$ cat src/rtl/vtisa_bus_pkg.sv
// Shared types and constants for the external memory bus sequencer.
package vtisa_bus_pkg;

  typedef enum logic [1:0] {
    IDLE = 2'd0,
    ADDR = 2'd1,
    WAIT = 2'd2,
    DATA = 2'd3
  } bus_state_e;

  localparam logic REQ_IF     = 1'b0;
  localparam logic REQ_D      = 1'b1;

  localparam logic ADDR_PHASE = 1'b1;
  localparam logic SEL_ROM    = 1'b0;
  localparam logic SEL_RAM    = 1'b1;

  // Pad select for a given requester id.
  function automatic logic bus_sel(input logic req_id);
    return (req_id == REQ_D) ? SEL_RAM : SEL_ROM;
  endfunction

endpackage

$ cat src/rtl/mem_rr_arb.sv
// Two-way round-robin arbiter; bit REQ_IF is fetch, bit REQ_D is data.
module mem_rr_arb
  import vtisa_bus_pkg::*;
(
  input  logic       clk,
  input  logic       rst_n,
  input  logic [1:0] req_i,
  input  logic [1:0] mask_i,
  input  logic       accept_i,
  output logic       gnt_valid_o,
  output logic       gnt_id_o
);

  logic       last_q;
  logic       last_d;
  logic [1:0] elig_s;

  // Grant selection and pointer next-state
  always_comb begin
    elig_s      = req_i & ~mask_i;
    gnt_valid_o = |elig_s;
    if (elig_s == 2'b11) begin
      gnt_id_o = ~last_q;
    end else if (elig_s[REQ_D]) begin
      gnt_id_o = REQ_D;
    end else begin
      gnt_id_o = REQ_IF;
    end
    if (accept_i && gnt_valid_o) begin
      last_d = gnt_id_o;
    end else begin
      last_d = last_q;
    end
  end

  // Last-grant pointer; starts at fetch so data wins the first tie
  always_ff @(posedge clk or negedge rst_n) begin
    if (!rst_n) begin
      last_q <= REQ_IF;
    end else begin
      last_q <= last_d;
    end
  end

endmodule

$ cat src/rtl/mem_bus_ctrl.sv
// External 8-bit memory bus sequencer: address phase, optional wait states,
// data phase, with round-robin sharing between fetch and data requesters.
module mem_bus_ctrl
  import vtisa_bus_pkg::*;
#(
  parameter int ADDR_W      = 8,
  parameter int WAIT_CYCLES = 0
) (
  input  logic              clk,
  input  logic              rst_n,
  input  logic              if_req,
  input  logic [ADDR_W-1:0] if_addr,
  output logic              if_done,
  output logic [7:0]        if_rdata,
  input  logic              d_req,
  input  logic              d_we,
  input  logic [ADDR_W-1:0] d_addr,
  input  logic [7:0]        d_wdata,
  output logic              d_done,
  output logic [7:0]        d_rdata,
  input  logic [7:0]        bus_in,
  output logic [7:0]        bus_out,
  output logic              bus_addr_data,
  output logic              bus_rom_ram,
  output logic              bus_we
);

  localparam logic       HAS_WAIT  = (WAIT_CYCLES > 0);
  localparam logic [3:0] WAIT_LOAD = HAS_WAIT ? 4'(WAIT_CYCLES - 1) : 4'd0;

  bus_state_e        state_q, state_d;
  logic              gnt_q, gnt_d;
  logic [ADDR_W-1:0] addr_q, addr_d;
  logic              we_q, we_d;
  logic [7:0]        wdata_q, wdata_d;
  logic [3:0]        wcnt_q, wcnt_d;
  logic              if_done_q, if_done_d;
  logic              d_done_q, d_done_d;
  logic [7:0]        if_rdata_q, if_rdata_d;
  logic [7:0]        d_rdata_q, d_rdata_d;
  logic [7:0]        bus_out_q, bus_out_d;
  logic              bus_ad_q, bus_ad_d;
  logic              bus_rr_q, bus_rr_d;
  logic              bus_we_q, bus_we_d;

  logic              gnt_valid_s;
  logic              gnt_id_s;

  // A requester is masked while its done pulse is showing
  mem_rr_arb u_arb (
    .clk         (clk),
    .rst_n       (rst_n),
    .req_i       ({d_req, if_req}),
    .mask_i      ({d_done_q, if_done_q}),
    .accept_i    (state_q == IDLE),
    .gnt_valid_o (gnt_valid_s),
    .gnt_id_o    (gnt_id_s)
  );

  // State register
  always_ff @(posedge clk or negedge rst_n) begin
    if (!rst_n) begin
      state_q <= IDLE;
    end else begin
      state_q <= state_d;
    end
  end

  // Next-state logic
  always_comb begin
    state_d = state_q;
    case (state_q)
      IDLE: begin
        if (gnt_valid_s) state_d = ADDR;
        else             state_d = IDLE;
      end
      ADDR: begin
        if (HAS_WAIT) state_d = WAIT;
        else          state_d = DATA;
      end
      WAIT: begin
        if (wcnt_q == 4'd0) state_d = DATA;
        else                state_d = WAIT;
      end
      DATA:    state_d = IDLE;
      default: state_d = IDLE;
    endcase
  end

  // Request latch, wait counter, done pulses and read capture
  always_comb begin
    gnt_d      = gnt_q;
    addr_d     = addr_q;
    we_d       = we_q;
    wdata_d    = wdata_q;
    wcnt_d     = wcnt_q;
    if_done_d  = 1'b0;
    d_done_d   = 1'b0;
    if_rdata_d = if_rdata_q;
    d_rdata_d  = d_rdata_q;
    case (state_q)
      IDLE: begin
        if (gnt_valid_s && (gnt_id_s == REQ_D)) begin
          gnt_d   = REQ_D;
          addr_d  = d_addr;
          we_d    = d_we;
          wdata_d = d_wdata;
        end else if (gnt_valid_s) begin
          gnt_d   = REQ_IF;
          addr_d  = if_addr;
          we_d    = 1'b0;
          wdata_d = 8'h00;
        end else begin
          gnt_d   = gnt_q;
        end
      end
      ADDR: wcnt_d = WAIT_LOAD;
      WAIT: begin
        if (wcnt_q != 4'd0) wcnt_d = wcnt_q - 4'd1;
        else                wcnt_d = wcnt_q;
      end
      DATA: begin
        if (gnt_q == REQ_D) begin
          d_done_d = 1'b1;
          if (!we_q) d_rdata_d = bus_in;
          else       d_rdata_d = d_rdata_q;
        end else begin
          if_done_d  = 1'b1;
          if_rdata_d = bus_in;
        end
      end
      default: wcnt_d = wcnt_q;
    endcase
  end

  // Pad values for the upcoming state, so the pads come straight from flops
  always_comb begin
    bus_out_d = 8'h00;
    bus_ad_d  = ~ADDR_PHASE;
    bus_rr_d  = SEL_ROM;
    bus_we_d  = 1'b0;
    case (state_d)
      ADDR: begin
        bus_out_d = addr_d;
        bus_ad_d  = ADDR_PHASE;
        bus_rr_d  = bus_sel(gnt_d);
      end
      WAIT: begin
        bus_out_d = addr_d;
        bus_rr_d  = bus_sel(gnt_d);
      end
      DATA: begin
        bus_out_d = we_d ? wdata_d : 8'h00;
        bus_rr_d  = bus_sel(gnt_d);
        bus_we_d  = we_d;
      end
      IDLE:    bus_out_d = 8'h00;
      default: bus_out_d = 8'h00;
    endcase
  end

  // Datapath and output registers
  always_ff @(posedge clk or negedge rst_n) begin
    if (!rst_n) begin
      gnt_q      <= REQ_IF;
      addr_q     <= '0;
      we_q       <= 1'b0;
      wdata_q    <= 8'h00;
      wcnt_q     <= 4'd0;
      if_done_q  <= 1'b0;
      d_done_q   <= 1'b0;
      if_rdata_q <= 8'h00;
      d_rdata_q  <= 8'h00;
      bus_out_q  <= 8'h00;
      bus_ad_q   <= 1'b0;
      bus_rr_q   <= 1'b0;
      bus_we_q   <= 1'b0;
    end else begin
      gnt_q      <= gnt_d;
      addr_q     <= addr_d;
      we_q       <= we_d;
      wdata_q    <= wdata_d;
      wcnt_q     <= wcnt_d;
      if_done_q  <= if_done_d;
      d_done_q   <= d_done_d;
      if_rdata_q <= if_rdata_d;
      d_rdata_q  <= d_rdata_d;
      bus_out_q  <= bus_out_d;
      bus_ad_q   <= bus_ad_d;
      bus_rr_q   <= bus_rr_d;
      bus_we_q   <= bus_we_d;
    end
  end

  assign if_done       = if_done_q;
  assign if_rdata      = if_rdata_q;
  assign d_done        = d_done_q;
  assign d_rdata       = d_rdata_q;
  assign bus_out       = bus_out_q;
  assign bus_addr_data = bus_ad_q;
  assign bus_rom_ram   = bus_rr_q;
  assign bus_we        = bus_we_q;

endmodule

$ cat config.mk
export PLATFORM = asap7
export DESIGN_NAME = mem_bus_ctrl
export DESIGN_NICKNAME = d
export VERILOG_FILES = /design/src/rtl/vtisa_bus_pkg.sv /design/src/rtl/mem_rr_arb.sv /design/src/rtl/mem_bus_ctrl.sv
export SDC_FILE = /design/constraint.sdc
export NUM_CORES = 1
export LEC_CHECK = 0
export ABC_AREA = 0
export BUFFER_PORTS_ARGS = -buffer_cell BUFx2_ASAP7_75t_R
export CAP_MARGIN = 20
export CORE_ASPECT_RATIO = 1.25
export CORE_MARGIN = 0.5
export CORE_UTILIZATION = 35
export CORNER = TC
export CTS_CLUSTER_DIAMETER = 5
export DETAILED_ROUTE_END_ITERATION = 12
export SLEW_MARGIN = 15
export SYNTH_ARGS = -nofsm -noshare
export SYNTH_HDL_FRONTEND = slang
export SYNTH_SLANG_ARGS = --single-unit
$ cat constraint.sdc
# times in ps, capacitances in fF
create_clock -name clk -period 520 [get_ports clk]
set_clock_uncertainty 10 [all_clocks]
set_input_delay 26 -clock clk [delete_from_list [all_inputs] [get_ports clk]]
set_output_delay 26 -clock clk [all_outputs]
set_load 10 [all_outputs]
==> results of run 1 <==
==> report_power, final <==
group | total (mW) | switching (mW) | internal (mW)
sequential | 0.212 | 0.0314 | 0.181
combinational | 0.312 | 0.200 | 0.112
clock | 0.0636 | 0.0424 | 0.0212
total | 0.588 | 0.274 | 0.315
==> critical path, delay by kind of cell, from the launching register on <==
family	cells	cell delay [ps]
simple gates	1	86
flops	1	90
buf+inv	1	35
compound gates	2	107
==> sequential cells by signal, indices dropped and copies added (netlist names) <==
| register | flops |
|---|---|
| bus_rom_ram | 1 |
| we_q | 1 |
| gnt_q | 1 |
| state_q | 2 |
| if_rdata | 8 |
| addr_q | 8 |
| wdata_q | 8 |
| bus_we | 1 |
| d_done | 1 |
| d_rdata | 8 |
| bus_out | 8 |
| if_done | 1 |
| bus_addr_data | 1 |
| wcnt_q | 4 |
| u_arb.last_q | 1 |
==> placed cells by master, fill, tap and decap left out, drive strengths merged <==
cell type and count:
AND3 10, OR3 4, NAND2 11, TIEHI 54, OR2 3, NAND3 1, CKINVDC 1, NOR2 9
AO22 10, OR4 1, BUF 127, AND4 3, AO32 9, OA21 11, AOI22 1, AOI221 8
AND2 3, OAI21 2, DFFASRHQN 54, AOI211 1, INV 65, AO21 11
==> repair_timing <==
action	4_1_cts	5_1_grt
hold buffers	57	0
hold endpoints to repair	41	0
setup buffers	0	0
setup endpoints to repair	0	0
==> worst min path at each step <==
stage | start | to | slack, ps
floorplan | rst_n | addr_q[0]$_DFF_PN0_ | -5
global route | d_wdata[6] | wdata_q[6]$_DFF_PN0_ | 2
detailed placement | d_wdata[6] | wdata_q[6]$_DFF_PN0_ | 41
global placement | d_wdata[4] | wdata_q[4]$_DFF_PN0_ | 41
finish | rst_n | d_rdata[7]$_DFFE_PN0P_ | -2
CTS | rst_n | bus_addr_data$_DFF_PN0_ | 3
==> cell type report <==
class | count | area share, %
Inverter | 63 | 5.65
Timing Repair Buffer | 122 | 18.2
Sequential cell | 54 | 42.0
Clock inverter | 3 | 1.05
Tie cell | 54 | 4.85
Multi-Input combinational cell | 98 | 22.3
Tap cell | 82 | 4.91
Clock buffer | 5 | 1.05
==> per-layer routing <==
metal	vias up	wire, µm	GRT usage (%)	share of wire [%]
M1	1015	-	-	-
M2	1399	264	16.1	39
M3	127	330	14.5	49
M4	21	60	2.32	8.9
M5	0	16	1.88	2.4
M6	0	0	0	0
M7	-	0	0	0
==> through the flow <==
stage	area, µm²	utilization, %	setup slack (ps)	instances	hold WS (ps)
after floorplan	37.5	-	256	280	-5.16
after global placement	43.6	44.2	179	416	41.1
after detailed placement	43.6	44.2	173	416	41.1
after CTS	48.7	49.4	171	481	3.32
after global routing	48.7	49.4	156	481	1.96
final	48.7	49.4	173	481	-1.89
==> logic make-up after synthesis <==
| family | count (synthesis) | synth area share, % |
|---|---|---|
| buf+inv | 74 | 10.9 |
| flops | 54 | 58.1 |
| compound gates | 53 | 19.2 |
| simple gates | 45 | 11.6 |
| other cells | 1 | 0.124 |
==> flow_metrics.py, run 1 <==
metrics = {
    "floorplanning": {
        "core-area_um2": 98.6,
        "fp-row-count": 41,
        "pin_count": 66,
        "dieArea_um2": 122,
        "die_x_um": 9.97,
        "fp.dieH_um": 12.2,
        "start_util_pct": 35.7,
    },
    "global_route": {
        "grt_pass1_wl_mm": 1.12,
        "grt.overflow.total": 0,
        "grt_pass1_vias": 2526,
        "grtUsageTotal_pct": 7.10,
        "grt_max_degree": 55,
    },
    "critical_path": {
        "crit_end": "bus_out[7]$_DFF_PN0_",
        "critPathMaxFanout": 21,
        "r2r_slack_ps": 173,
        "worstReg2RegEnd": "bus_out[7]$_DFF_PN0_",
        "cpPeakStageDelay_ps": 90,
        "cp-end-kind": "flip-flop",
        "worstPathCellList": "INVx1 -> OR3x1 -> AO22x1 -> AO32x1",
        "crit_arrival_ps": 380,
        "slowest_stage": "DFFASRHQNx1",
        "r2r_cells": 4,
        "startpoint_type": "flip-flop",
        "startpoint": "state_q[1]$_DFF_PN0_",
        "crit_type": "reg -> reg",
        "worstPathRequired_ps": 553,
        "reg2reg_from": "state_q[1]$_DFF_PN0_",
    },
    "yosys": {
        "async_reset_ff_share_pct": 100,
        "synth_common_cells": "INVx1, DFFASRHQNx1, AO21x1, NAND2x1, OA21x2",
        "synth.largest_area_cell": "DFFASRHQNx1",
        "yosysWarnings": 1,
        "synth_top_area_share_pct": 58.1,
        "synth-main-ff-cell": "DFFASRHQNx1",
        "synth_area_leaders": "DFFASRHQNx1, INVx1, AOI221x1",
        "netlist_area_um2": 35.2,
        "synth_most_common_cell": "INVx1",
        "synth_cell_types": 26,
        "yosysSeqAreaShare_pct": 58.1,
        "syn_area_per_cell_um2": 0.155,
        "syn_inst": 227,
        "ys_ff_latch": 54,
    },
    "route": {
        "postRouteAntennaNets": 0,
        "drcViolationCount": 0,
        "num_vias": 2562,
        "via_per_inst": 5.33,
        "dr.first_iter.drc_count": 48,
        "first_pass_iters": 3,
        "routed_wl_um": 672,
        "wl_per_cell_um": 1.40,
    },
    "run_status": {
        "status": "complete, but fails checks",
        "violations": "negative hold slack",
    },
    "clocking": {
        "numClockSinks": 54,
        "htreeDepth": 2,
        "cts_resized": 0,
        "cts.path.max_buffers": 2,
        "clockRootBuffer": "BUFx4",
        "clk_pin_slew_ps": 31,
        "cts_tree": "built",
        "clk_latency_ps": 60,
        "numCtsBuffers": 5,
    },
    "timing": {
        "fin_crit_sh_pct": 66.8,
        "tns_ps": 0,
        "setup_viol": 0,
        "rsz0062_at_grt": "false",
        "tightest_slew_ps": 235,
        "max_freq_mhz": 2880,
        "period_needed_ps": 347,
        "hold_slack_ps": -1.89,
        "drv_slew": 0,
        "max-slew-margin-rel_pct": 26.6,
        "hold_viol": 5,
    },
    "placement": {
        "dp_hpwl_um": 460,
        "gp_routability_congestion": 0.536,
        "portBuffers": 65,
    },
    "layout": {
        "register_area_um2": 20.5,
        "nFillCells": 577,
        "drive_gt1_share_pct": 39.3,
        "syn_to_final_growth_pct": 38.4,
        "fin_nets": 435,
        "antennaDiodeCount": 0,
        "multi_input_area_um2": 10.8,
    },
    "run": {
        "maxCapViolCount": 0,
    },
    "power": {
        "power_density_mw_per_mm2": 12100,
        "ir_worst_vdd_mv": 3.16,
        "leakagePower_nw": 29.5,
        "finalPower_mw": 0.588,
    },
    "worst_hold_path": {
        "hp-class": "in -> async",
    },
}
Note: power is estimated with default switching activity, not from simulation.
==> run 2: changes to the inputs <==
ABC_AREA = 1   (was 0)
clock period = 315 ps   (was 520 ps; I/O delays follow)
==> run 2 against run 1 <==
  * The run now ends clean
  * Worst hold slack gained 3.1 ps
  * Power grew 100%
  * Sequential power grew 70%
  * Final cell count grew 19%
  * Combinational power grew 130%
  * Wire length grew 13%
  * Sequential share of layout area shrank 5.8 points
  * Synthesized cell count grew 25%
  * Register-to-register slack lost 150 ps
  * Via count grew 14%
  * Critical endpoint is now bus_out[5]$_DFF_PN0_
  * Highest routed layer unchanged
==> flow_metrics.py, run 2 <==
metrics = {
    "global_route": {
        "grt_pass1_wl_mm": 1.29,
        "grt.overflow.total": 0,
        "grtUsageTotal_pct": 7.33,
        "grt_pass1_vias": 2930,
        "grt_max_degree": 55,
    },
    "yosys": {
        "yosysWarnings": 1,
        "synth_cell_types": 25,
        "syn_inst": 283,
        "synth-main-ff-cell": "DFFASRHQNx1",
        "synth_comb_area_leader": "compound AO/OA/AOI/OAI gates",
        "synth_xor_area_share_pct": 0,
        "synthSimpleGateAreaFrac_pct": 19.3,
        "netlist_area_um2": 40.9,
        "synth.largest_area_cell": "DFFASRHQNx1",
        "synth_most_common_cell": "INVx1",
        "async_reset_ff_share_pct": 100,
        "synth_compound_area_share_pct": 19.9,
        "yosysSeqAreaShare_pct": 50.1,
        "synth_common_cells": "INVx1, DFFASRHQNx1, AO21x1",
        "synth_area_leaders": "DFFASRHQNx1, AOI21x1, INVx1",
        "syn_area_per_cell_um2": 0.144,
        "ys_ff_latch": 54,
        "synthAdderAreaFrac_pct": 0,
        "synth_top_area_share_pct": 50.1,
    },
    "power": {
        "p_int_mw": 0.601,
        "power_density_mw_per_mm2": 20900,
        "switching_share_pct": 49.2,
        "leakagePower_nw": 36.6,
        "p_sw_mw": 0.581,
        "ir_worst_vdd_mv": 4.93,
        "pwr-share-comb_pct": 59.6,
        "clockPowerShare_pct": 9.9,
        "finalPower_mw": 1.18,
        "seqPwrFrac_pct": 30.5,
    },
    "critical_path": {
        "r2r_slack_ps": 19,
        "startpoint": "wcnt_q[0]$_DFFE_PN0P_",
        "r2r_cells": 7,
        "crit_arrival_ps": 327,
        "worstReg2RegEnd": "bus_out[5]$_DFF_PN0_",
        "worstPathRequired_ps": 346,
        "crit_type": "reg -> reg",
        "cp-end-kind": "flip-flop",
        "critPathMaxFanout": 8,
        "reg2reg_from": "wcnt_q[0]$_DFFE_PN0P_",
        "startpoint_type": "flip-flop",
    },
    "route": {
        "wl_per_cell_um": 1.32,
        "routed_wl_um": 756,
        "route.m4.wl_um": 59,
        "drcViolationCount": 0,
        "wl_m3_um": 379,
        "dr.first_iter.drc_count": 37,
        "m2Wirelength_um": 302,
        "num_vias": 2916,
        "postRouteAntennaNets": 0,
        "first_pass_iters": 2,
        "via_per_inst": 5.08,
    },
    "layout": {
        "multi_input_area_um2": 16.0,
        "drive_gt1_share_pct": 38.3,
        "instances_no_fill": 574,
        "final_common_cell": "BUFx2",
        "syn_to_final_growth_pct": 38.5,
        "fin_nets": 522,
        "utilization_pct": 49.6,
        "layout_common_cells": "BUFx2, INVx1, DFFASRHQNx1, TIEHIx1, AO21x1",
        "register_area_um2": 20.5,
        "nFillCells": 650,
        "antennaDiodeCount": 0,
    },
    "timing": {
        "tns_ps": 0,
        "drv_slew": 0,
        "hold_viol": 0,
        "tightest_slew_ps": 239,
        "max-slew-margin-rel_pct": 25.3,
        "setup_viol": 0,
        "period_needed_ps": 296,
        "fin_crit_sh_pct": 93.9,
        "max_freq_mhz": 3380,
        "rsz0062_at_grt": "false",
    },
    "worst_hold_path": {
        "hold_depth": 5,
        "hp-class": "in -> reg",
        "hold_end": "wdata_q[3]$_DFF_PN0_",
        "hp-start": "d_wdata[3]",
    },
    "floorplanning": {
        "core-area_um2": 114,
        "fp.dieH_um": 13.1,
        "start_util_pct": 35.8,
        "die_x_um": 10.7,
        "pin_count": 66,
        "fp-row-count": 44,
        "dieArea_um2": 140,
    },
    "clocking": {
        "numCtsBuffers": 5,
        "clk_latency_ps": 59,
        "cts_tree": "built",
        "clk_pin_slew_ps": 28,
        "htreeDepth": 2,
        "cts.path.max_buffers": 2,
        "cts_resized": 0,
        "numClockSinks": 54,
        "clockRootBuffer": "BUFx4",
    },
    "placement": {
        "gp_routability_congestion": 0.544,
        "dp_hpwl_um": 536,
        "dp_cells": 487,
        "portBuffers": 65,
    },
    "run": {
        "maxCapViolCount": 0,
    },
    "run_status": {
        "status": "completed",
    },
}
-- run 2: worst max-delay path by stage --
stage | endpoint | slack [ps] | depth (start not counted)
after floorplan | bus_out[0]$_DFF_PN0_ | 47 | 9
after global placement | bus_out[5]$_DFF_PN0_ | 23 | 7
after detailed placement | bus_out[5]$_DFF_PN0_ | 19 | 7
after CTS | bus_out[5]$_DFF_PN0_ | 16 | 7
after global routing | bus_out[3]$_DFF_PN0_ | 5 | 7
final | bus_out[5]$_DFF_PN0_ | 19 | 7
-- run 2: cell type report --
class,instances,area share (%)
repair buffers,152,19.9
multi-input cells,152,28.3
flip-flops and latches,54,36.1
well taps,88,4.53
inverters,66,5.25
tie cells,54,4.17
clock buffers,8,1.70
-- run 2: per-layer routing --
layer	up-vias	global-route usage, %	share of wire [%]
M1	1205	-	-
M2	1576	16.4	40
M3	112	15.0	50
M4	23	2.38	7.8
M5	0	1.97	2.0
M6	0	0	0
M7	-	0	0
-- run 2: logic make-up (layout without fill, tap and decap cells) --
family                 Yosys count  count (layout)
AND/OR/NAND/NOR                 75              75
flip-flops                      54              54
AO/OA/AOI/OAI                   77              77
other                            1              54
buffers and inverters           76             226
-- run 2: stage by stage --
step                hold WS, ps  setup WS (ps)  area (µm²)
detailed placement         32.0           19.5        49.9
CTS                       0.127           15.6        56.6
global route              0.831           5.29        56.6
global placement           31.7           22.8        49.9
floorplan                 -15.4           46.6        43.2
finish                     1.25           19.3        56.6
-- run 2: worst max-delay path, cell delays in order (launching register included) --
cell and delay [ps]:
DFFASRHQNx1 74, NAND2x1 31, NOR3x1 27, INVx1 16
NAND2x1 20, NAND2x1 56, NAND2x1 25, NAND2x2 16
-- run 2: power groups by stage --
stage	Combinational [mW]	Sequential, mW	Clock [mW]
floorplan	0.573	0.354	0
global placement	0.648	0.367	0
detailed placement	0.651	0.367	0
CTS	0.707	0.361	0.120
global route	0.735	0.366	0.125
finish	0.704	0.361	0.117
-- run 2: repair_timing --
action | CTS | global route
endpoints found under the hold margin | 73 | 0
setup buffers | 0 | 0
hold buffers | 79 | 0
==> run 3: changes to the inputs <==
ABC_CLOCK_PERIOD_IN_PS = 315   (was default)
CORE_UTILIZATION = 29   (was 35)
==> run 3 against run 2 <==
  * Count of clock-buffer cells in the layout decreased by 1
  * Sequential share of layout area down 0.38 points
  * Non-clock buffer count is 6 higher
  * Final cell count increased by 2.8%
  * Setup slack got worse by 7.1 ps
  * Global-route usage is 1.1 points lower
  * Wire length is 6.3% higher
  * Utilization decreased by 8.5 points
  * First-iteration DRC count is 30% lower
  * Cell area is 1.1% higher
  * Power grew 0.34%
  * Critical endpoint is now bus_out[3]$_DFF_PN0_
  * Largest power group unchanged
  * Highest routed layer unchanged
==> flow_metrics.py, run 3 (synthesis gave the netlist of run 2 again) <==
metrics = {
    "run_status": {
        "status": "completed",
    },
    "critical_path": {
        "r2r_cells": 7,
        "worstReg2RegEnd": "bus_out[3]$_DFF_PN0_",
        "worstPathRequired_ps": 360,
        "slowest_stage": "DFFASRHQNx1",
        "critPathMaxFanout": 10,
        "startpoint_type": "flip-flop",
        "cpMostUsedCell": "NAND2x2",
        "cp-end-kind": "flip-flop",
        "worstPathCellList": "NAND2x2 -> INVx6 -> BUFx3 -> NAND2x2 -> OAI21x1 -> NAND2x2 -> NAND2x2",
        "cpPeakStageDelay_ps": 90,
        "r2r_slack_ps": 12,
        "reg2reg_from": "state_q[1]$_DFF_PN0_",
        "crit_arrival_ps": 348,
        "crit_buf_inv": 2,
        "crit_type": "reg -> reg",
        "cp_top_family": "simple AND/OR/NAND/NOR gates",
    },
    "clocking": {
        "cts_resized": 0,
        "numCtsBuffers": 5,
        "cts_tree": "built",
        "clk_latency_ps": 61,
        "htreeDepth": 2,
        "clockRootBuffer": "BUFx4",
        "numClockSinks": 54,
        "cts.path.max_buffers": 2,
        "clk_pin_slew_ps": 30,
    },
    "route": {
        "first_pass_iters": 2,
        "postRouteAntennaNets": 0,
        "drcViolationCount": 0,
        "num_vias": 2964,
        "routed_wl_um": 804,
        "dr.first_iter.drc_count": 26,
        "via_per_inst": 5.02,
        "wl_per_cell_um": 1.36,
    },
    "layout": {
        "drive_gt1_share_pct": 39.0,
        "design_area_um2": 57.2,
        "antennaDiodeCount": 0,
        "nFillCells": 715,
        "final_common_cell": "BUFx2",
        "fin_nets": 528,
        "syn_to_final_growth_pct": 40.0,
        "layout_common_cells": "BUFx2, INVx1, DFFASRHQNx1, TIEHIx1, AO21x1",
    },
    "power": {
        "switching_share_pct": 50.0,
        "p_sw_mw": 0.592,
        "ir_worst_vdd_mv": 5.11,
        "seqPwrFrac_pct": 30.6,
        "p_int_mw": 0.593,
        "leakagePower_nw": 36.8,
        "pwr-share-comb_pct": 59.9,
        "clockPowerShare_pct": 9.5,
        "power_density_mw_per_mm2": 20700,
    },
    "floorplanning": {
        "die_x_um": 11.6,
        "start_util_pct": 29.3,
        "fp-row-count": 49,
        "fp.dieH_um": 14.3,
        "core-area_um2": 139,
        "pin_count": 66,
        "dieArea_um2": 166,
    },
    "placement": {
        "dp_hpwl_um": 594,
        "gp_routability_congestion": 0.539,
        "placed_area_um2": 50.1,
        "portBuffers": 65,
    },
    "timing": {
        "tns_ps": 0,
        "period_needed_ps": 303,
        "hold_viol": 0,
        "tightest_slew_ps": 242,
        "fin_crit_sh_pct": 96.1,
        "max_freq_mhz": 3300,
        "rsz0062_at_grt": "false",
        "drv_slew": 0,
        "setup_viol": 0,
        "max-slew-margin-rel_pct": 24.3,
    },
    "global_route": {
        "grt_pass1_vias": 2982,
        "grt_max_degree": 55,
        "grtUsageTotal_pct": 6.25,
        "grt.overflow.total": 0,
        "grt_pass1_wl_mm": 1.35,
    },
    "worst_hold_path": {
        "hp-class": "in -> reg",
        "hold_end": "addr_q[1]$_DFF_PN0_",
        "hp-start": "if_addr[1]",
        "hold_depth": 6,
    },
    "run": {
        "maxCapViolCount": 0,
    },
}
-- run 3: cell types whose count changed in the layout (fill, tap and decap cells not counted), sizes merged --
cell	delta
INV	+1
BUF	+5
-- run 3: worst reg2reg max path: cells and delay by family, from the launching register on --
| family | cells | stage delay, ps |
|---|---|---|
| AOI/OAI and AO/OA | 1 | 28 |
| DFF | 1 | 90 |
| buffers and inverters | 2 | 57 |
| and+or+nand+nor | 4 | 116 |
-- run 3: worst max-delay path by stage --
| stage | end | cells after the start | startpoint | slack (ps) |
|---|---|---|---|---|
| 2_1_floorplan | bus_out[0]$_DFF_PN0_ | 9 | if_done$_DFF_PN0_ | 47 |
| 3_3_place_gp | bus_out[0]$_DFF_PN0_ | 7 | state_q[1]$_DFF_PN0_ | 17 |
| 3_5_place_dp | bus_out[0]$_DFF_PN0_ | 7 | state_q[1]$_DFF_PN0_ | 14 |
| 4_1_cts | bus_out[0]$_DFF_PN0_ | 7 | state_q[1]$_DFF_PN0_ | 12 |
| 5_1_grt | bus_out[6]$_DFF_PN0_ | 7 | state_q[1]$_DFF_PN0_ | 2 |
| 6_report | bus_out[3]$_DFF_PN0_ | 7 | state_q[1]$_DFF_PN0_ | 12 |
-- run 3: per-stage QoR --
step | hold WS, ps | cells | setup WS (ps) | power [mW] | utilization (%)
after floorplan | -15.4 | 336 | 46.6 | 0.927 | -
after global placement | 31.7 | 497 | 17.1 | 1.02 | 36.0
after detailed placement | 32.3 | 497 | 14.2 | 1.02 | 36.0
after CTS | 0.723 | 590 | 12.0 | 1.19 | 41.1
after global routing | 0.00199 | 590 | 2.34 | 1.23 | 41.1
final | 1.23 | 590 | 12.2 | 1.19 | 41.1
-- run 3: routing by layer --
layer  vias up  GRT usage, %  wire length (µm)
M5           0          1.57                19
M7           -             0                 0
M3         135          13.1               412
M4          34          2.41                66
M6           0             0                 0
M1        1217             -                 -
M2        1578          13.3               306
-- run 3: power by group through the flow --
stage	logic, mW	clock network (mW)	registers [mW]
after global placement	0.650	0	0.368
final	0.711	0.113	0.362
after detailed placement	0.654	0	0.369
after CTS	0.713	0.114	0.363
after global routing	0.741	0.120	0.367
after floorplan	0.573	0	0.354
-- run 3: repair_timing --
item	4_1_cts	5_1_grt
hold buffers	85	0
setup buffers	0	0
endpoints found under the setup margin	0	0
hold endpoints to repair	95	0
-- run 3: area by class of cell --
type | count | area [µm²] | share of cell area (%)
clock buffer | 7 | 0.787 | 1.38
clock inverter | 1 | 0.102 | 0.178
inverter | 66 | 2.97 | 5.20
multi-input combinational | 152 | 16.0 | 28.0
sequential | 54 | 20.5 | 35.8
tap | 98 | 2.86 | 4.99
tie | 54 | 2.36 | 4.13
timing repair buffer | 158 | 11.6 | 20.3
